===== src/rtl/serial_result_collector.sv =====
// serial_result_collector
//
// Collects the LSB-first output of an upstream bit-serial adder into a
// parallel result, derives carry-out, signed overflow and zero flags, and
// presents the result with a valid/ready handshake.
//
// Ports:
//   clk    in   rising-edge clock for all state
//   rst    in   asynchronous active-high reset
//   start  in   one-cycle pulse that begins a collection (honoured in IDLE,
//               or in HOLD on the same edge the result is accepted)
//   s_bit  in   serial sum bit, LSB first
//   c_bit  in   carry-out of the upstream full adder for the same bit
//   ready  in   downstream accepts the held result while valid is high
//   sum    out  WIDTH-bit registered result (last completed operation)
//   cout   out  carry-out of the MSB
//   ovf    out  signed overflow (carry into MSB xor carry out of MSB)
//   zero   out  collected sum is all zeros
//   valid  out  result is being presented (HOLD)
//   busy   out  bits are being collected (SHIFT)
//
// WIDTH must be at least 2 so that a distinct carry-into-MSB bit exists.

module serial_result_collector #(
  parameter int WIDTH = 8
) (
  input  logic             clk,
  input  logic             rst,
  input  logic             start,
  input  logic             s_bit,
  input  logic             c_bit,
  input  logic             ready,
  output logic [WIDTH-1:0] sum,
  output logic             cout,
  output logic             ovf,
  output logic             zero,
  output logic             valid,
  output logic             busy
);

  localparam int CW = (WIDTH > 1) ? $clog2(WIDTH) : 1;
  localparam logic [CW-1:0] LAST_BIT    = CW'(WIDTH - 1);
  localparam logic [CW-1:0] PRELAST_BIT = CW'(WIDTH - 2);

  typedef enum logic [1:0] {
    IDLE  = 2'd0,
    SHIFT = 2'd1,
    HOLD  = 2'd2
  } state_t;

  state_t           state;
  state_t           state_next;
  logic [CW-1:0]    bit_cnt;
  logic [WIDTH-1:0] shreg;
  logic [WIDTH-1:0] shifted;
  logic             msb_cin;
  logic             launch;

  // The incoming bit enters at the top and everything moves right, so after
  // WIDTH shifts the first (LSB) bit has arrived at position 0.
  assign shifted = {s_bit, shreg[WIDTH-1:1]};

  // A new collection is launched from IDLE on start, or straight out of HOLD
  // when the current result is accepted on the same edge start is seen.
  assign launch = start && ((state == IDLE) || ((state == HOLD) && ready));

  // State register.
  always_ff @(posedge clk or posedge rst) begin
    if (rst) begin
      state <= IDLE;
    end else begin
      state <= state_next;
    end
  end

  // Next-state decode. start is deliberately not looked at in SHIFT, and in
  // HOLD it only matters on the accepting edge.
  always_comb begin
    state_next = state;
    case (state)
      IDLE: begin
        if (start) begin
          state_next = SHIFT;
        end
      end
      SHIFT: begin
        if (bit_cnt == LAST_BIT) begin
          state_next = HOLD;
        end
      end
      HOLD: begin
        if (ready) begin
          state_next = start ? SHIFT : IDLE;
        end
      end
      default: begin
        state_next = IDLE;
      end
    endcase
  end

  // Collection datapath. The carry captured with bit WIDTH-2 is the carry
  // into the MSB; combined with the final carry it gives signed overflow.
  // The result registers only change on the final bit edge, so they hold the
  // last completed result through HOLD, IDLE and the next SHIFT.
  always_ff @(posedge clk or posedge rst) begin
    if (rst) begin
      bit_cnt <= '0;
      shreg   <= '0;
      msb_cin <= 1'b0;
      sum     <= '0;
      cout    <= 1'b0;
      ovf     <= 1'b0;
      zero    <= 1'b0;
    end else if (state == SHIFT) begin
      shreg <= shifted;
      if (bit_cnt == PRELAST_BIT) begin
        msb_cin <= c_bit;
      end
      if (bit_cnt == LAST_BIT) begin
        bit_cnt <= '0;
        sum     <= shifted;
        cout    <= c_bit;
        ovf     <= c_bit ^ msb_cin;
        zero    <= (shifted == '0);
      end else begin
        bit_cnt <= bit_cnt + CW'(1);
      end
    end else if (launch) begin
      bit_cnt <= '0;
    end
  end

  assign busy  = (state == SHIFT);
  assign valid = (state == HOLD);

endmodule


===== config.mk =====
export PLATFORM = ihp-sg13g2
export DESIGN_NAME = serial_result_collector
export DESIGN_NICKNAME = d
export VERILOG_FILES = /design/src/rtl/serial_result_collector.sv
export SDC_FILE = /design/constraint.sdc
export NUM_CORES = 1
export LEC_CHECK = 0
export BUFFER_PORTS_ARGS = -buffer_cell sg13g2_buf_2
export CAP_MARGIN = 5
export CORE_ASPECT_RATIO = 0.75
export CORE_MARGIN = 18
export CORE_UTILIZATION = 35
export DETAILED_ROUTE_END_ITERATION = 8
export GPL_TIMING_DRIVEN = 1
export SLEW_MARGIN = 25
export SYNTH_ARGS = -nofsm -noshare
export SYNTH_HDL_FRONTEND = slang
export SYNTH_SLANG_ARGS = --single-unit

===== constraint.sdc =====
create_clock -name clk -period 1.4 [get_ports clk]
set_clock_uncertainty 0.15 [all_clocks]
set_input_delay 0.14 -clock clk [delete_from_list [all_inputs] [get_ports clk]]
set_output_delay 0.14 -clock clk [all_outputs]
set_load 0.1 [all_outputs]

==> impl_metrics.xml, run 1 <==
<?xml version="1.0" encoding="UTF-8"?>
<metrics>
  <group name="clock_tree">
    <metric name="clock_path_buffers" unit="">2</metric>
    <metric name="path_clk_slew" unit="ps">40</metric>
    <metric name="numClockSinks" unit="">24</metric>
    <metric name="cts.htree.levels" unit="">2</metric>
    <metric name="root_buffer" unit="">sg13g2_buf_4</metric>
    <metric name="worstSkewPairLatency" unit="ps">190</metric>
    <metric name="numCtsBuffers" unit="">5</metric>
    <metric name="cts_tree" unit="">done</metric>
  </group>
  <group name="sta">
    <metric name="achievable-frequency" unit="GHz">0.7953</metric>
    <metric name="worst-slew-pin-transition" unit="ps">218.3</metric>
    <metric name="min_period_over_period" unit="">0.8982</metric>
    <metric name="setup_tns" unit="ps">0</metric>
    <metric name="grt_setup_unrepaired" unit="">no</metric>
    <metric name="drv_fanout" unit="">0</metric>
    <metric name="final.min_clock_period" unit="ps">1257</metric>
    <metric name="fin_worst_hold_slack" unit="ps">56.84</metric>
    <metric name="final-setup-viol-count" unit="">0</metric>
    <metric name="hold_violations" unit="">0</metric>
    <metric name="final_max_slew_viol_count" unit="">0</metric>
    <metric name="maxSlewHeadroom" unit="">0.9129</metric>
    <metric name="setup_slack" unit="ps">142.6</metric>
  </group>
  <group name="synthesis">
    <metric name="synth_comb_area_leader" unit="">multiplexers</metric>
    <metric name="synthesis_stage_register_bit_count" unit="">24</metric>
    <metric name="ys_seq_area_frac" unit="">0.6207</metric>
    <metric name="synthDominantAreaCellType" unit="">sg13g2_dfrbpq_1</metric>
    <metric name="synth_xor_area_frac" unit="">0.01533</metric>
    <metric name="synth_warnings" unit="">1</metric>
    <metric name="synth.most_common_cell" unit="">sg13g2_dfrbpq_1</metric>
    <metric name="synth.area.mux_share" unit="">0.1839</metric>
    <metric name="synth_compound_gate_area_share" unit="">0.04598</metric>
    <metric name="syn_avg_cell_area" unit="um^2">23.98</metric>
    <metric name="synth.cells.most_frequent" unit="">sg13g2_dfrbpq_1, sg13g2_mux2_1, sg13g2_inv_1</metric>
    <metric name="netlist.area_leader.share" unit="">0.6207</metric>
    <metric name="synth_area" unit="um^2">1894</metric>
    <metric name="synth_cell_types" unit="">20</metric>
    <metric name="synth_top_cells_by_area" unit="">sg13g2_dfrbpq_1, sg13g2_mux2_1, sg13g2_buf_8</metric>
    <metric name="synth_flop_cell" unit="">sg13g2_dfrbpq_1</metric>
    <metric name="synth_nets" unit="">85</metric>
    <metric name="synthSimpleGateAreaFrac" unit="">0.08429</metric>
    <metric name="syn_inst" unit="">79</metric>
  </group>
  <group name="setup_path">
    <metric name="setup.reg_to_reg.worst_slack" unit="ps">140</metric>
    <metric name="cp.arrival" unit="ps">1190</metric>
    <metric name="crit_path_start_kind" unit="">register</metric>
    <metric name="worstSetupPathType" unit="">register to register</metric>
    <metric name="critPathMaxFanout" unit="">8</metric>
    <metric name="critPathRequiredTime" unit="ps">1330</metric>
    <metric name="worst_setup_path_end_kind" unit="">register</metric>
  </group>
  <group name="power_and_ir_drop">
    <metric name="peakVddDrop" unit="V">0.007054</metric>
    <metric name="leakage" unit="nW">195.2</metric>
    <metric name="pwr_density_cell" unit="nW/um^2">1323</metric>
  </group>
  <group name="routing">
    <metric name="dr_total_vias" unit="">693</metric>
    <metric name="drtIter0Drc" unit="">12</metric>
    <metric name="drt_wl_total" unit="mm">2.937</metric>
    <metric name="ant_nets" unit="">0</metric>
    <metric name="wirelength_per_cell" unit="um">26.46</metric>
    <metric name="vias_per_cell" unit="">6.243</metric>
    <metric name="remaining_design_rule_violation_count" unit="">0</metric>
    <metric name="drt_pass1_iterations" unit="">4</metric>
  </group>
  <group name="hold_path">
    <metric name="hp-class" unit="">primary input to register</metric>
  </group>
  <group name="floorplan">
    <metric name="initial_core_util" unit="">0.3707</metric>
    <metric name="fp.dieH" unit="um">99.71</metric>
    <metric name="fp-row-count" unit="">16</metric>
    <metric name="taps" unit="">0</metric>
    <metric name="io-pin-count" unit="">19</metric>
    <metric name="fp.coreArea" unit="um^2">5109</metric>
    <metric name="horiz_die_dim" unit="um">120.9</metric>
    <metric name="dieArea" unit="um^2">12060</metric>
  </group>
  <group name="place">
    <metric name="gpl.final_weighted_congestion" unit="">0.4886</metric>
    <metric name="dpl.cell_count" unit="">103</metric>
    <metric name="pre_cts_ws" unit="ps">128.4</metric>
    <metric name="numPortBuffers" unit="">18</metric>
    <metric name="detailed_place_hpwl" unit="mm">2.263</metric>
  </group>
  <group name="finish">
    <metric name="final_cells" unit="">111</metric>
    <metric name="insertedDiodeCount" unit="">0</metric>
    <metric name="layout-drive-gt1-share" unit="">0.2613</metric>
    <metric name="area.growth.synth_to_final" unit="%">16.00</metric>
    <metric name="finish.utilization" unit="">0.4300</metric>
    <metric name="layout.nets" unit="">119</metric>
  </group>
  <group name="flow_run">
    <metric name="cap_viol_max_count" unit="">0</metric>
  </group>
  <group name="grt">
    <metric name="grt_first_pass_wirelength" unit="mm">4.608</metric>
    <metric name="largest_net_degree_at_the_start_of_global_routing" unit="">9</metric>
    <metric name="via_count_of_the_first_global_routing_pass" unit="">710</metric>
    <metric name="antenna_found_initial" unit="">0</metric>
    <metric name="global_route.overflow_total" unit="">0</metric>
    <metric name="track_usage" unit="">0.03744</metric>
  </group>
  <group name="run_status">
    <metric name="outcome" unit="">completed</metric>
  </group>
</metrics>
repair_timing:
item,CTS,global route
gates resized for setup,0,1
endpoints found under the hold margin,3,2
hold buffers,2,1
setup endpoints to repair,0,1
setup buffers,0,0
sequential cells by signal (all words and copies together), names as in the netlist:
signal   flops
sum          8
shreg        7
bit_cnt      3
state        2
cout         1
msb_cin      1
ovf          1
zero         1
final timing paths:
kind | start | endpoint | cells past startpoint
max reg2reg | bit_cnt[0]$_DFFE_PP0P_ | zero$_DFFE_PP0P_ | 4
max in group asynchronous | rst | sum[5]$_DFFE_PP0P_ | 3
min in group asynchronous | rst | sum[1]$_DFFE_PP0P_ | 2
min reg2reg | cout$_DFFE_PP0P_ | cout$_DFFE_PP0P_ | 1
min | ready | state[1]$_DFFE_PP0P_ | 3
max | bit_cnt[0]$_DFFE_PP0P_ | zero$_DFFE_PP0P_ | 4
metal layers:
metal   up-vias  GRT usage  routed length (um)
Metal1      364          -                   -
Metal2      319    0.08523                1436
Metal3       10    0.06663                1475
Metal4        0          0                  26
Metal5        -          0                   0
power by group:
group,internal [W],total (W),switching (W)
clock network,0.000132,0.000269,0.000138
registers,0.00137,0.00153,0.000166
logic,0.000359,0.00111,0.000747
placed cells by master (no fill, tap or decap):
| cell | Yosys | layout |
|---|---|---|
| sg13g2_xor2_1 | 2 | 2 |
| sg13g2_dlygate4sd3_1 | 0 | 3 |
| sg13g2_a221oi_1 | 2 | 2 |
| sg13g2_nor3_2 | 1 | 1 |
| sg13g2_buf_2 | 1 | 19 |
| sg13g2_o21ai_1 | 5 | 5 |
| sg13g2_buf_1 | 0 | 8 |
| sg13g2_nand3b_1 | 1 | 1 |
| sg13g2_mux2_1 | 17 | 17 |
| sg13g2_buf_4 | 0 | 5 |
| sg13g2_nor4_1 | 2 | 2 |
| sg13g2_nand2b_1 | 2 | 2 |
| sg13g2_nor2b_2 | 0 | 1 |
| sg13g2_nor2_2 | 0 | 1 |
| sg13g2_nor2b_1 | 2 | 1 |
| sg13g2_nand4_1 | 3 | 3 |
| sg13g2_and2_1 | 1 | 1 |
| sg13g2_inv_1 | 7 | 7 |
| sg13g2_mux2_2 | 2 | 2 |
| sg13g2_nand3_1 | 1 | 1 |
| sg13g2_nor2_1 | 2 | 1 |
| sg13g2_nand2_1 | 1 | 1 |
| sg13g2_dfrbpq_1 | 24 | 24 |
| sg13g2_a21o_1 | 1 | 1 |
critical path, cell delays in order, from the launching register on:
cell	delay, ps
sg13g2_dfrbpq_1	270
sg13g2_nand3b_1	180
sg13g2_nor3_2	170
sg13g2_buf_2	190
sg13g2_mux2_1	180
cells by family after synthesis:
family                 count (synthesis)
multiplexers                          19
AND/OR/NAND/NOR                       16
XOR/XNOR                               2
flip-flops                            24
buffers and inverters                 10
AO/OA/AOI/OAI                          8
stage by stage:
step           power [W]  instance area [um^2]
2_1_floorplan   0.002448                  1898
3_5_place_dp    0.002656                  2072
3_3_place_gp    0.002632                  2072
5_1_grt         0.003039                  2197
4_1_cts         0.002929                  2177
6_report        0.002908                  2197
layout make-up:
cell class,count,area (um^2)
clock buffers,5,72.58
fillers,302,2912
inverters,7,38.10
multi-input cells,45,631.4
flip-flops and latches,24,1176
repair buffers,30,279.4
(Power assumes the default switching activity.)
==> run 2, diff against run 1 <==
--- a/config.mk
+++ b/config.mk
@@ -6,5 +6,5 @@
 export NUM_CORES = 1
 export LEC_CHECK = 0
-export BUFFER_PORTS_ARGS = -buffer_cell sg13g2_buf_2
+export BUFFER_PORTS_ARGS = -buffer_cell sg13g2_buf_1
 export CAP_MARGIN = 5
 export CORE_ASPECT_RATIO = 0.75
--- a/constraint.sdc
+++ b/constraint.sdc
@@ -3,3 +3,3 @@
 set_input_delay 0.14 -clock clk [delete_from_list [all_inputs] [get_ports clk]]
 set_output_delay 0.14 -clock clk [all_outputs]
-set_load 0.1 [all_outputs]
+set_load 0.05 [all_outputs]
==> run 2 against run 1 <==
  * Power decreased by 12%
  * Die area unchanged
  * Critical endpoint is now busy
  * Clock power is 3% lower
  * Cell count fell by 2.7%
  * Utilization is 1.3 points lower
==> impl_metrics.xml, run 2 (synthesized netlist as in run 1, its figures left out) <==
<?xml version="1.0" encoding="UTF-8"?>
<metrics>
  <group name="floorplan">
    <metric name="dieArea" unit="um^2">12060</metric>
    <metric name="taps" unit="">0</metric>
    <metric name="fp.dieH" unit="um">99.71</metric>
    <metric name="initial_core_util" unit="">0.3707</metric>
    <metric name="horiz_die_dim" unit="um">120.9</metric>
    <metric name="fp.coreArea" unit="um^2">5109</metric>
    <metric name="fp-row-count" unit="">16</metric>
    <metric name="io-pin-count" unit="">19</metric>
  </group>
  <group name="flow_run">
    <metric name="cap_viol_max_count" unit="">0</metric>
  </group>
  <group name="setup_path">
    <metric name="crit_path_start_kind" unit="">register</metric>
    <metric name="critPathMaxFanout" unit="">8</metric>
    <metric name="critPathRequiredTime" unit="ps">1110</metric>
    <metric name="worstSetupPathType" unit="">register to output port</metric>
    <metric name="worst-path-buf-inv" unit="">1</metric>
    <metric name="worst_path_largest_cell_delay" unit="ps">260</metric>
    <metric name="cp_num_cells" unit="">2</metric>
    <metric name="setup.reg_to_reg.worst_slack" unit="ps">170</metric>
    <metric name="worst_setup_path_end_kind" unit="">output port</metric>
    <metric name="critPathSlowestCell" unit="">sg13g2_dfrbpq_1</metric>
    <metric name="rr_worst_depth" unit="">4</metric>
    <metric name="cp_cell_sequence" unit="">nor2b_1 &gt; buf_1</metric>
    <metric name="path_delay_family" unit="">flip-flops</metric>
    <metric name="cp.arrival" unit="ps">940</metric>
  </group>
  <group name="clock_tree">
    <metric name="cts.htree.levels" unit="">2</metric>
    <metric name="root_buffer" unit="">sg13g2_buf_4</metric>
    <metric name="cts.repair_timing.setup_buffer_count" unit="">0</metric>
    <metric name="numClockSinks" unit="">24</metric>
    <metric name="worstSkewPairLatency" unit="ps">190</metric>
    <metric name="path_clk_slew" unit="ps">40</metric>
    <metric name="cts_tree" unit="">done</metric>
    <metric name="cts-resized-gates" unit="">0</metric>
    <metric name="numCtsBuffers" unit="">5</metric>
    <metric name="clock_path_buffers" unit="">2</metric>
  </group>
  <group name="grt">
    <metric name="track_usage" unit="">0.03404</metric>
    <metric name="via_count_of_the_first_global_routing_pass" unit="">696</metric>
    <metric name="antenna_found_initial" unit="">0</metric>
    <metric name="global_route.overflow_total" unit="">0</metric>
    <metric name="largest_net_degree_at_the_start_of_global_routing" unit="">9</metric>
    <metric name="grt_first_pass_wirelength" unit="mm">4.312</metric>
  </group>
  <group name="place">
    <metric name="detailed_place.area" unit="um^2">2043</metric>
    <metric name="numPortBuffers" unit="">18</metric>
    <metric name="gpl.final_weighted_congestion" unit="">0.4624</metric>
    <metric name="detailed_place_hpwl" unit="mm">2.099</metric>
    <metric name="pre_cts_ws" unit="ps">179.9</metric>
  </group>
  <group name="hold_path">
    <metric name="hp-class" unit="">primary input to register</metric>
    <metric name="min_path_cells" unit="">2</metric>
  </group>
  <group name="finish">
    <metric name="finish.utilization" unit="">0.4173</metric>
    <metric name="mostFrequentLayoutCell" unit="">sg13g2_buf_1</metric>
    <metric name="layout.cells.most_common_list" unit="">sg13g2_buf_1, sg13g2_dfrbpq_1, sg13g2_mux2_1</metric>
    <metric name="registers.top_by_ff_count" unit="">sum</metric>
    <metric name="layout.nets" unit="">116</metric>
    <metric name="cell_area_after_layout" unit="um^2">2132</metric>
    <metric name="insertedDiodeCount" unit="">0</metric>
    <metric name="largest_register_ff_count" unit="">8</metric>
    <metric name="area.growth.synth_to_final" unit="%">12.55</metric>
    <metric name="fill_cells" unit="">310</metric>
    <metric name="reg.largest.list" unit="">sum (8), shreg (7), bit_cnt (3)</metric>
    <metric name="layout-drive-gt1-share" unit="">0.08333</metric>
  </group>
  <group name="power_and_ir_drop">
    <metric name="peakVddDrop" unit="V">0.005578</metric>
    <metric name="report.power.total" unit="W">0.002561</metric>
    <metric name="pwr_density_cell" unit="nW/um^2">1201</metric>
    <metric name="leakage" unit="nW">196.1</metric>
  </group>
  <group name="sta">
    <metric name="achievable-frequency" unit="GHz">0.8099</metric>
    <metric name="min_period_over_period" unit="">0.8819</metric>
    <metric name="final_max_slew_viol_count" unit="">0</metric>
    <metric name="final.min_clock_period" unit="ps">1235</metric>
    <metric name="hold_violations" unit="">0</metric>
    <metric name="maxSlewHeadroom" unit="">0.9053</metric>
    <metric name="final-setup-viol-count" unit="">0</metric>
    <metric name="grt_setup_unrepaired" unit="">no</metric>
    <metric name="setup_slack" unit="ps">165.3</metric>
    <metric name="worst-slew-pin-transition" unit="ps">237.5</metric>
    <metric name="setup_tns" unit="ps">0</metric>
    <metric name="drv_fanout" unit="">0</metric>
  </group>
  <group name="routing">
    <metric name="wirelength_per_cell" unit="um">24.71</metric>
    <metric name="dr_total_vias" unit="">638</metric>
    <metric name="drt_pass1_iterations" unit="">2</metric>
    <metric name="metal4RoutedLength" unit="um">3</metric>
    <metric name="drtIter0Drc" unit="">27</metric>
    <metric name="drt_wl_total" unit="mm">2.669</metric>
    <metric name="detailroute.wirelength.metal3" unit="mm">1.400</metric>
    <metric name="remaining_design_rule_violation_count" unit="">0</metric>
    <metric name="wirelength_metal2" unit="mm">1.265</metric>
    <metric name="vias_per_cell" unit="">5.907</metric>
    <metric name="ant_nets" unit="">0</metric>
  </group>
  <group name="run_status">
    <metric name="outcome" unit="">completed</metric>
  </group>
</metrics>
[run 2: per-stage QoR]
stage / std cells / hold WS [ps]
2_1_floorplan: 79 / 98.90
3_3_place_gp: 102 / 158.1
3_5_place_dp: 102 / 160.2
4_1_cts: 108 / 16.45
5_1_grt: 108 / 16.83
6_report: 108 / 26.02
[run 2: routing by layer]
metal   share of wire  GRT usage  up-vias
Metal5              0          0        -
Metal4         0.0011          0        0
Metal3           0.52    0.06329        2
Metal2           0.47    0.07386      280
Metal1              -          -      356
[run 2: path summary, 6_finish.rpt]
kind,startpoint,to
worst min-delay path,s_bit,sum[7]$_DFFE_PP0P_
min in group asynchronous,rst,cout$_DFFE_PP0P_
worst max register to register,bit_cnt[0]$_DFFE_PP0P_,sum[6]$_DFFE_PP0P_
worst min register to register,sum[3]$_DFFE_PP0P_,sum[3]$_DFFE_PP0P_
max in group asynchronous,rst,state[0]$_DFFE_PP0P_
worst max-delay path,state[0]$_DFFE_PP0P_,busy
[run 2: where the power goes]
group / internal (W) / switching [W] / total (W)
sequential: 0.00137 / 0.000155 / 0.00152
clock: 0.000131 / 0.000130 / 0.000262
combinational: 0.000320 / 0.000458 / 0.000777
[run 2: worst reg2reg max path, stage by stage, from the launching register on]
cell,delay (ps)
sg13g2_dfrbpq_1,270
sg13g2_nand3b_1,160
sg13g2_nor3_2,210
sg13g2_buf_8,150
sg13g2_mux2_2,170
[run 2: layout make-up]
class | count | area, um^2 | share of cell area
sequential | 24 | 1176 | 0.5515
multi-input combinational | 45 | 624.2 | 0.2928
timing repair buffer | 27 | 221.4 | 0.1038
clock buffer | 5 | 72.58 | 0.03404
inverter | 7 | 38.10 | 0.01787
[run 2: repair_timing]
action | 4_1_cts | 5_1_grt
endpoints found under the setup margin | 0 | 0
hold endpoints to repair | 1 | 0
hold buffers | 1 | 0
==> run 3, diff against run 2 <==
CORE_ASPECT_RATIO = not set   (was 0.75)
CORE_UTILIZATION = 40   (was 35)
SLEW_MARGIN = 20   (was 25)
==> run 3 against run 2 <==
  * Wire length shrank 5.1%
  * Largest power group unchanged
  * Fmax fell by 3.4%
  * Clock power fell by 22%
==> impl_metrics.xml, run 3 (synthesized netlist as in run 1, its figures left out) <==
<?xml version="1.0" encoding="UTF-8"?>
<metrics>
  <group name="power_and_ir_drop">
    <metric name="peakVddDrop" unit="V">0.007278</metric>
    <metric name="leakage" unit="nW">152.3</metric>
    <metric name="pwr_density_cell" unit="nW/um^2">1191</metric>
  </group>
  <group name="sta">
    <metric name="final-setup-viol-count" unit="">0</metric>
    <metric name="grt_setup_unrepaired" unit="">no</metric>
    <metric name="setup_tns" unit="ps">0</metric>
    <metric name="maxSlewHeadroom" unit="">0.9110</metric>
    <metric name="worst-slew-pin-transition" unit="ps">223.3</metric>
    <metric name="hold_violations" unit="">0</metric>
    <metric name="drv_fanout" unit="">0</metric>
    <metric name="fin_worst_hold_slack" unit="ps">6.039</metric>
    <metric name="min_period_over_period" unit="">0.9127</metric>
    <metric name="final.min_clock_period" unit="ps">1278</metric>
    <metric name="achievable-frequency" unit="GHz">0.7826</metric>
    <metric name="final_max_slew_viol_count" unit="">0</metric>
    <metric name="setup_slack" unit="ps">122.3</metric>
  </group>
  <group name="place">
    <metric name="gpl.final_weighted_congestion" unit="">0.4551</metric>
    <metric name="numPortBuffers" unit="">18</metric>
    <metric name="detailed_place_hpwl" unit="mm">1.961</metric>
    <metric name="detailed_place.area" unit="um^2">2019</metric>
    <metric name="pre_cts_ws" unit="ps">198.0</metric>
  </group>
  <group name="floorplan">
    <metric name="initial_core_util" unit="">0.4325</metric>
    <metric name="io-pin-count" unit="">19</metric>
    <metric name="dieArea" unit="um^2">10990</metric>
    <metric name="fp-row-count" unit="">17</metric>
    <metric name="horiz_die_dim" unit="um">104.8</metric>
    <metric name="fp.coreArea" unit="um^2">4380</metric>
    <metric name="fp.dieH" unit="um">104.8</metric>
    <metric name="taps" unit="">0</metric>
  </group>
  <group name="clock_tree">
    <metric name="root_buffer" unit="">sg13g2_buf_2</metric>
    <metric name="numCtsBuffers" unit="">5</metric>
    <metric name="path_clk_slew" unit="ps">70</metric>
    <metric name="cts.htree.levels" unit="">2</metric>
    <metric name="numClockSinks" unit="">24</metric>
    <metric name="worstSkewPairLatency" unit="ps">200</metric>
    <metric name="cts_tree" unit="">done</metric>
    <metric name="cts.repair_timing.setup_buffer_count" unit="">0</metric>
    <metric name="clock_path_buffers" unit="">2</metric>
  </group>
  <group name="finish">
    <metric name="cell_area_after_layout" unit="um^2">2083</metric>
    <metric name="layout.cells.most_common_list" unit="">sg13g2_dfrbpq_1, sg13g2_buf_1, sg13g2_mux2_1</metric>
    <metric name="layout-drive-gt1-share" unit="">0.08411</metric>
    <metric name="registers.top_by_ff_count" unit="">sum</metric>
    <metric name="layout.nets" unit="">115</metric>
    <metric name="fill_cells" unit="">259</metric>
    <metric name="register_area" unit="um^2">1176</metric>
    <metric name="insertedDiodeCount" unit="">0</metric>
    <metric name="reg.largest.list" unit="">sum (8), shreg (7), bit_cnt (3)</metric>
    <metric name="area.growth.synth_to_final" unit="%">9.962</metric>
    <metric name="largest_register_ff_count" unit="">8</metric>
    <metric name="multi_input_comb_area" unit="um^2">624.2</metric>
  </group>
  <group name="setup_path">
    <metric name="worst-path-buf-inv" unit="">2</metric>
    <metric name="worstSetupPathType" unit="">register to output port</metric>
    <metric name="critPathMaxFanout" unit="">8</metric>
    <metric name="cp.arrival" unit="ps">990</metric>
    <metric name="worst_setup_path_end_kind" unit="">output port</metric>
    <metric name="cp_cell_sequence" unit="">nor2b_1 &gt; buf_1 &gt; buf_2</metric>
    <metric name="path_delay_family" unit="">buffers and inverters</metric>
    <metric name="critPathRequiredTime" unit="ps">1110</metric>
    <metric name="crit_path_start_kind" unit="">register</metric>
    <metric name="critPathSlowestCell" unit="">sg13g2_dfrbpq_1</metric>
    <metric name="worst_path_largest_cell_delay" unit="ps">260</metric>
  </group>
  <group name="flow_run">
    <metric name="cap_viol_max_count" unit="">0</metric>
  </group>
  <group name="grt">
    <metric name="track_usage" unit="">0.03699</metric>
    <metric name="via_count_of_the_first_global_routing_pass" unit="">717</metric>
    <metric name="largest_net_degree_at_the_start_of_global_routing" unit="">9</metric>
    <metric name="grt_first_pass_wirelength" unit="mm">4.262</metric>
    <metric name="antenna_found_initial" unit="">0</metric>
    <metric name="global_route.overflow_total" unit="">0</metric>
  </group>
  <group name="routing">
    <metric name="dr_total_vias" unit="">637</metric>
    <metric name="vias_per_cell" unit="">5.953</metric>
    <metric name="remaining_design_rule_violation_count" unit="">0</metric>
    <metric name="ant_nets" unit="">0</metric>
    <metric name="wirelength_per_cell" unit="um">23.67</metric>
    <metric name="drtIter0Drc" unit="">30</metric>
    <metric name="drt_pass1_iterations" unit="">4</metric>
    <metric name="drt_wl_total" unit="mm">2.533</metric>
  </group>
  <group name="hold_path">
    <metric name="hp-class" unit="">primary input to register</metric>
  </group>
  <group name="run_status">
    <metric name="outcome" unit="">completed</metric>
  </group>
</metrics>
run 3: path summary, 6_finish.rpt:
check	start	depth (start not counted)	end	slack [ps]
worst min register to register	ovf$_DFFE_PP0P_	1	ovf$_DFFE_PP0P_	170
min in group asynchronous	rst	2	state[1]$_DFFE_PP0P_	40
worst max register to register	bit_cnt[0]$_DFFE_PP0P_	4	sum[0]$_DFFE_PP0P_	190
worst min-delay path	s_bit	2	sum[7]$_DFFE_PP0P_	6
worst max-delay path	state[0]$_DFFE_PP0P_	3	busy	120
max in group asynchronous	rst	3	shreg[1]$_DFFE_PP0P_	770
run 3: timing repair:
item,in CTS,in global routing
hold endpoints to repair,1,0
setup endpoints to repair,0,1
resized for setup,0,1
hold buffers,1,0
run 3: stage by stage:
stage               power (W)  utilization  cells
floorplan            0.002156            -     79
global placement     0.002297       0.4611    101
detailed placement   0.002303       0.4611    101
CTS                  0.002505       0.4751    107
global route         0.002619       0.4756    107
finish               0.002482       0.4756    107
run 3: metal layers:
layer   vias up  track usage  routed length [um]
Metal4        2            0                  18
Metal1      351            -                   -
Metal5        -            0                   5
Metal2      277      0.08913                1284
Metal3        7      0.06206                1224
run 3: layout make-up:
cell class	count	area share
Clock buffer	5	0.02178
Inverter	7	0.01829
Multi-Input combinational cell	45	0.2997
Sequential cell	24	0.5645
Timing Repair Buffer	26	0.09582
run 3: where the power goes:
part | switching [W] | internal (W)
Clock | 0.000134 | 0.0000716
Combinational | 0.000446 | 0.000316
Sequential | 0.000155 | 0.00136
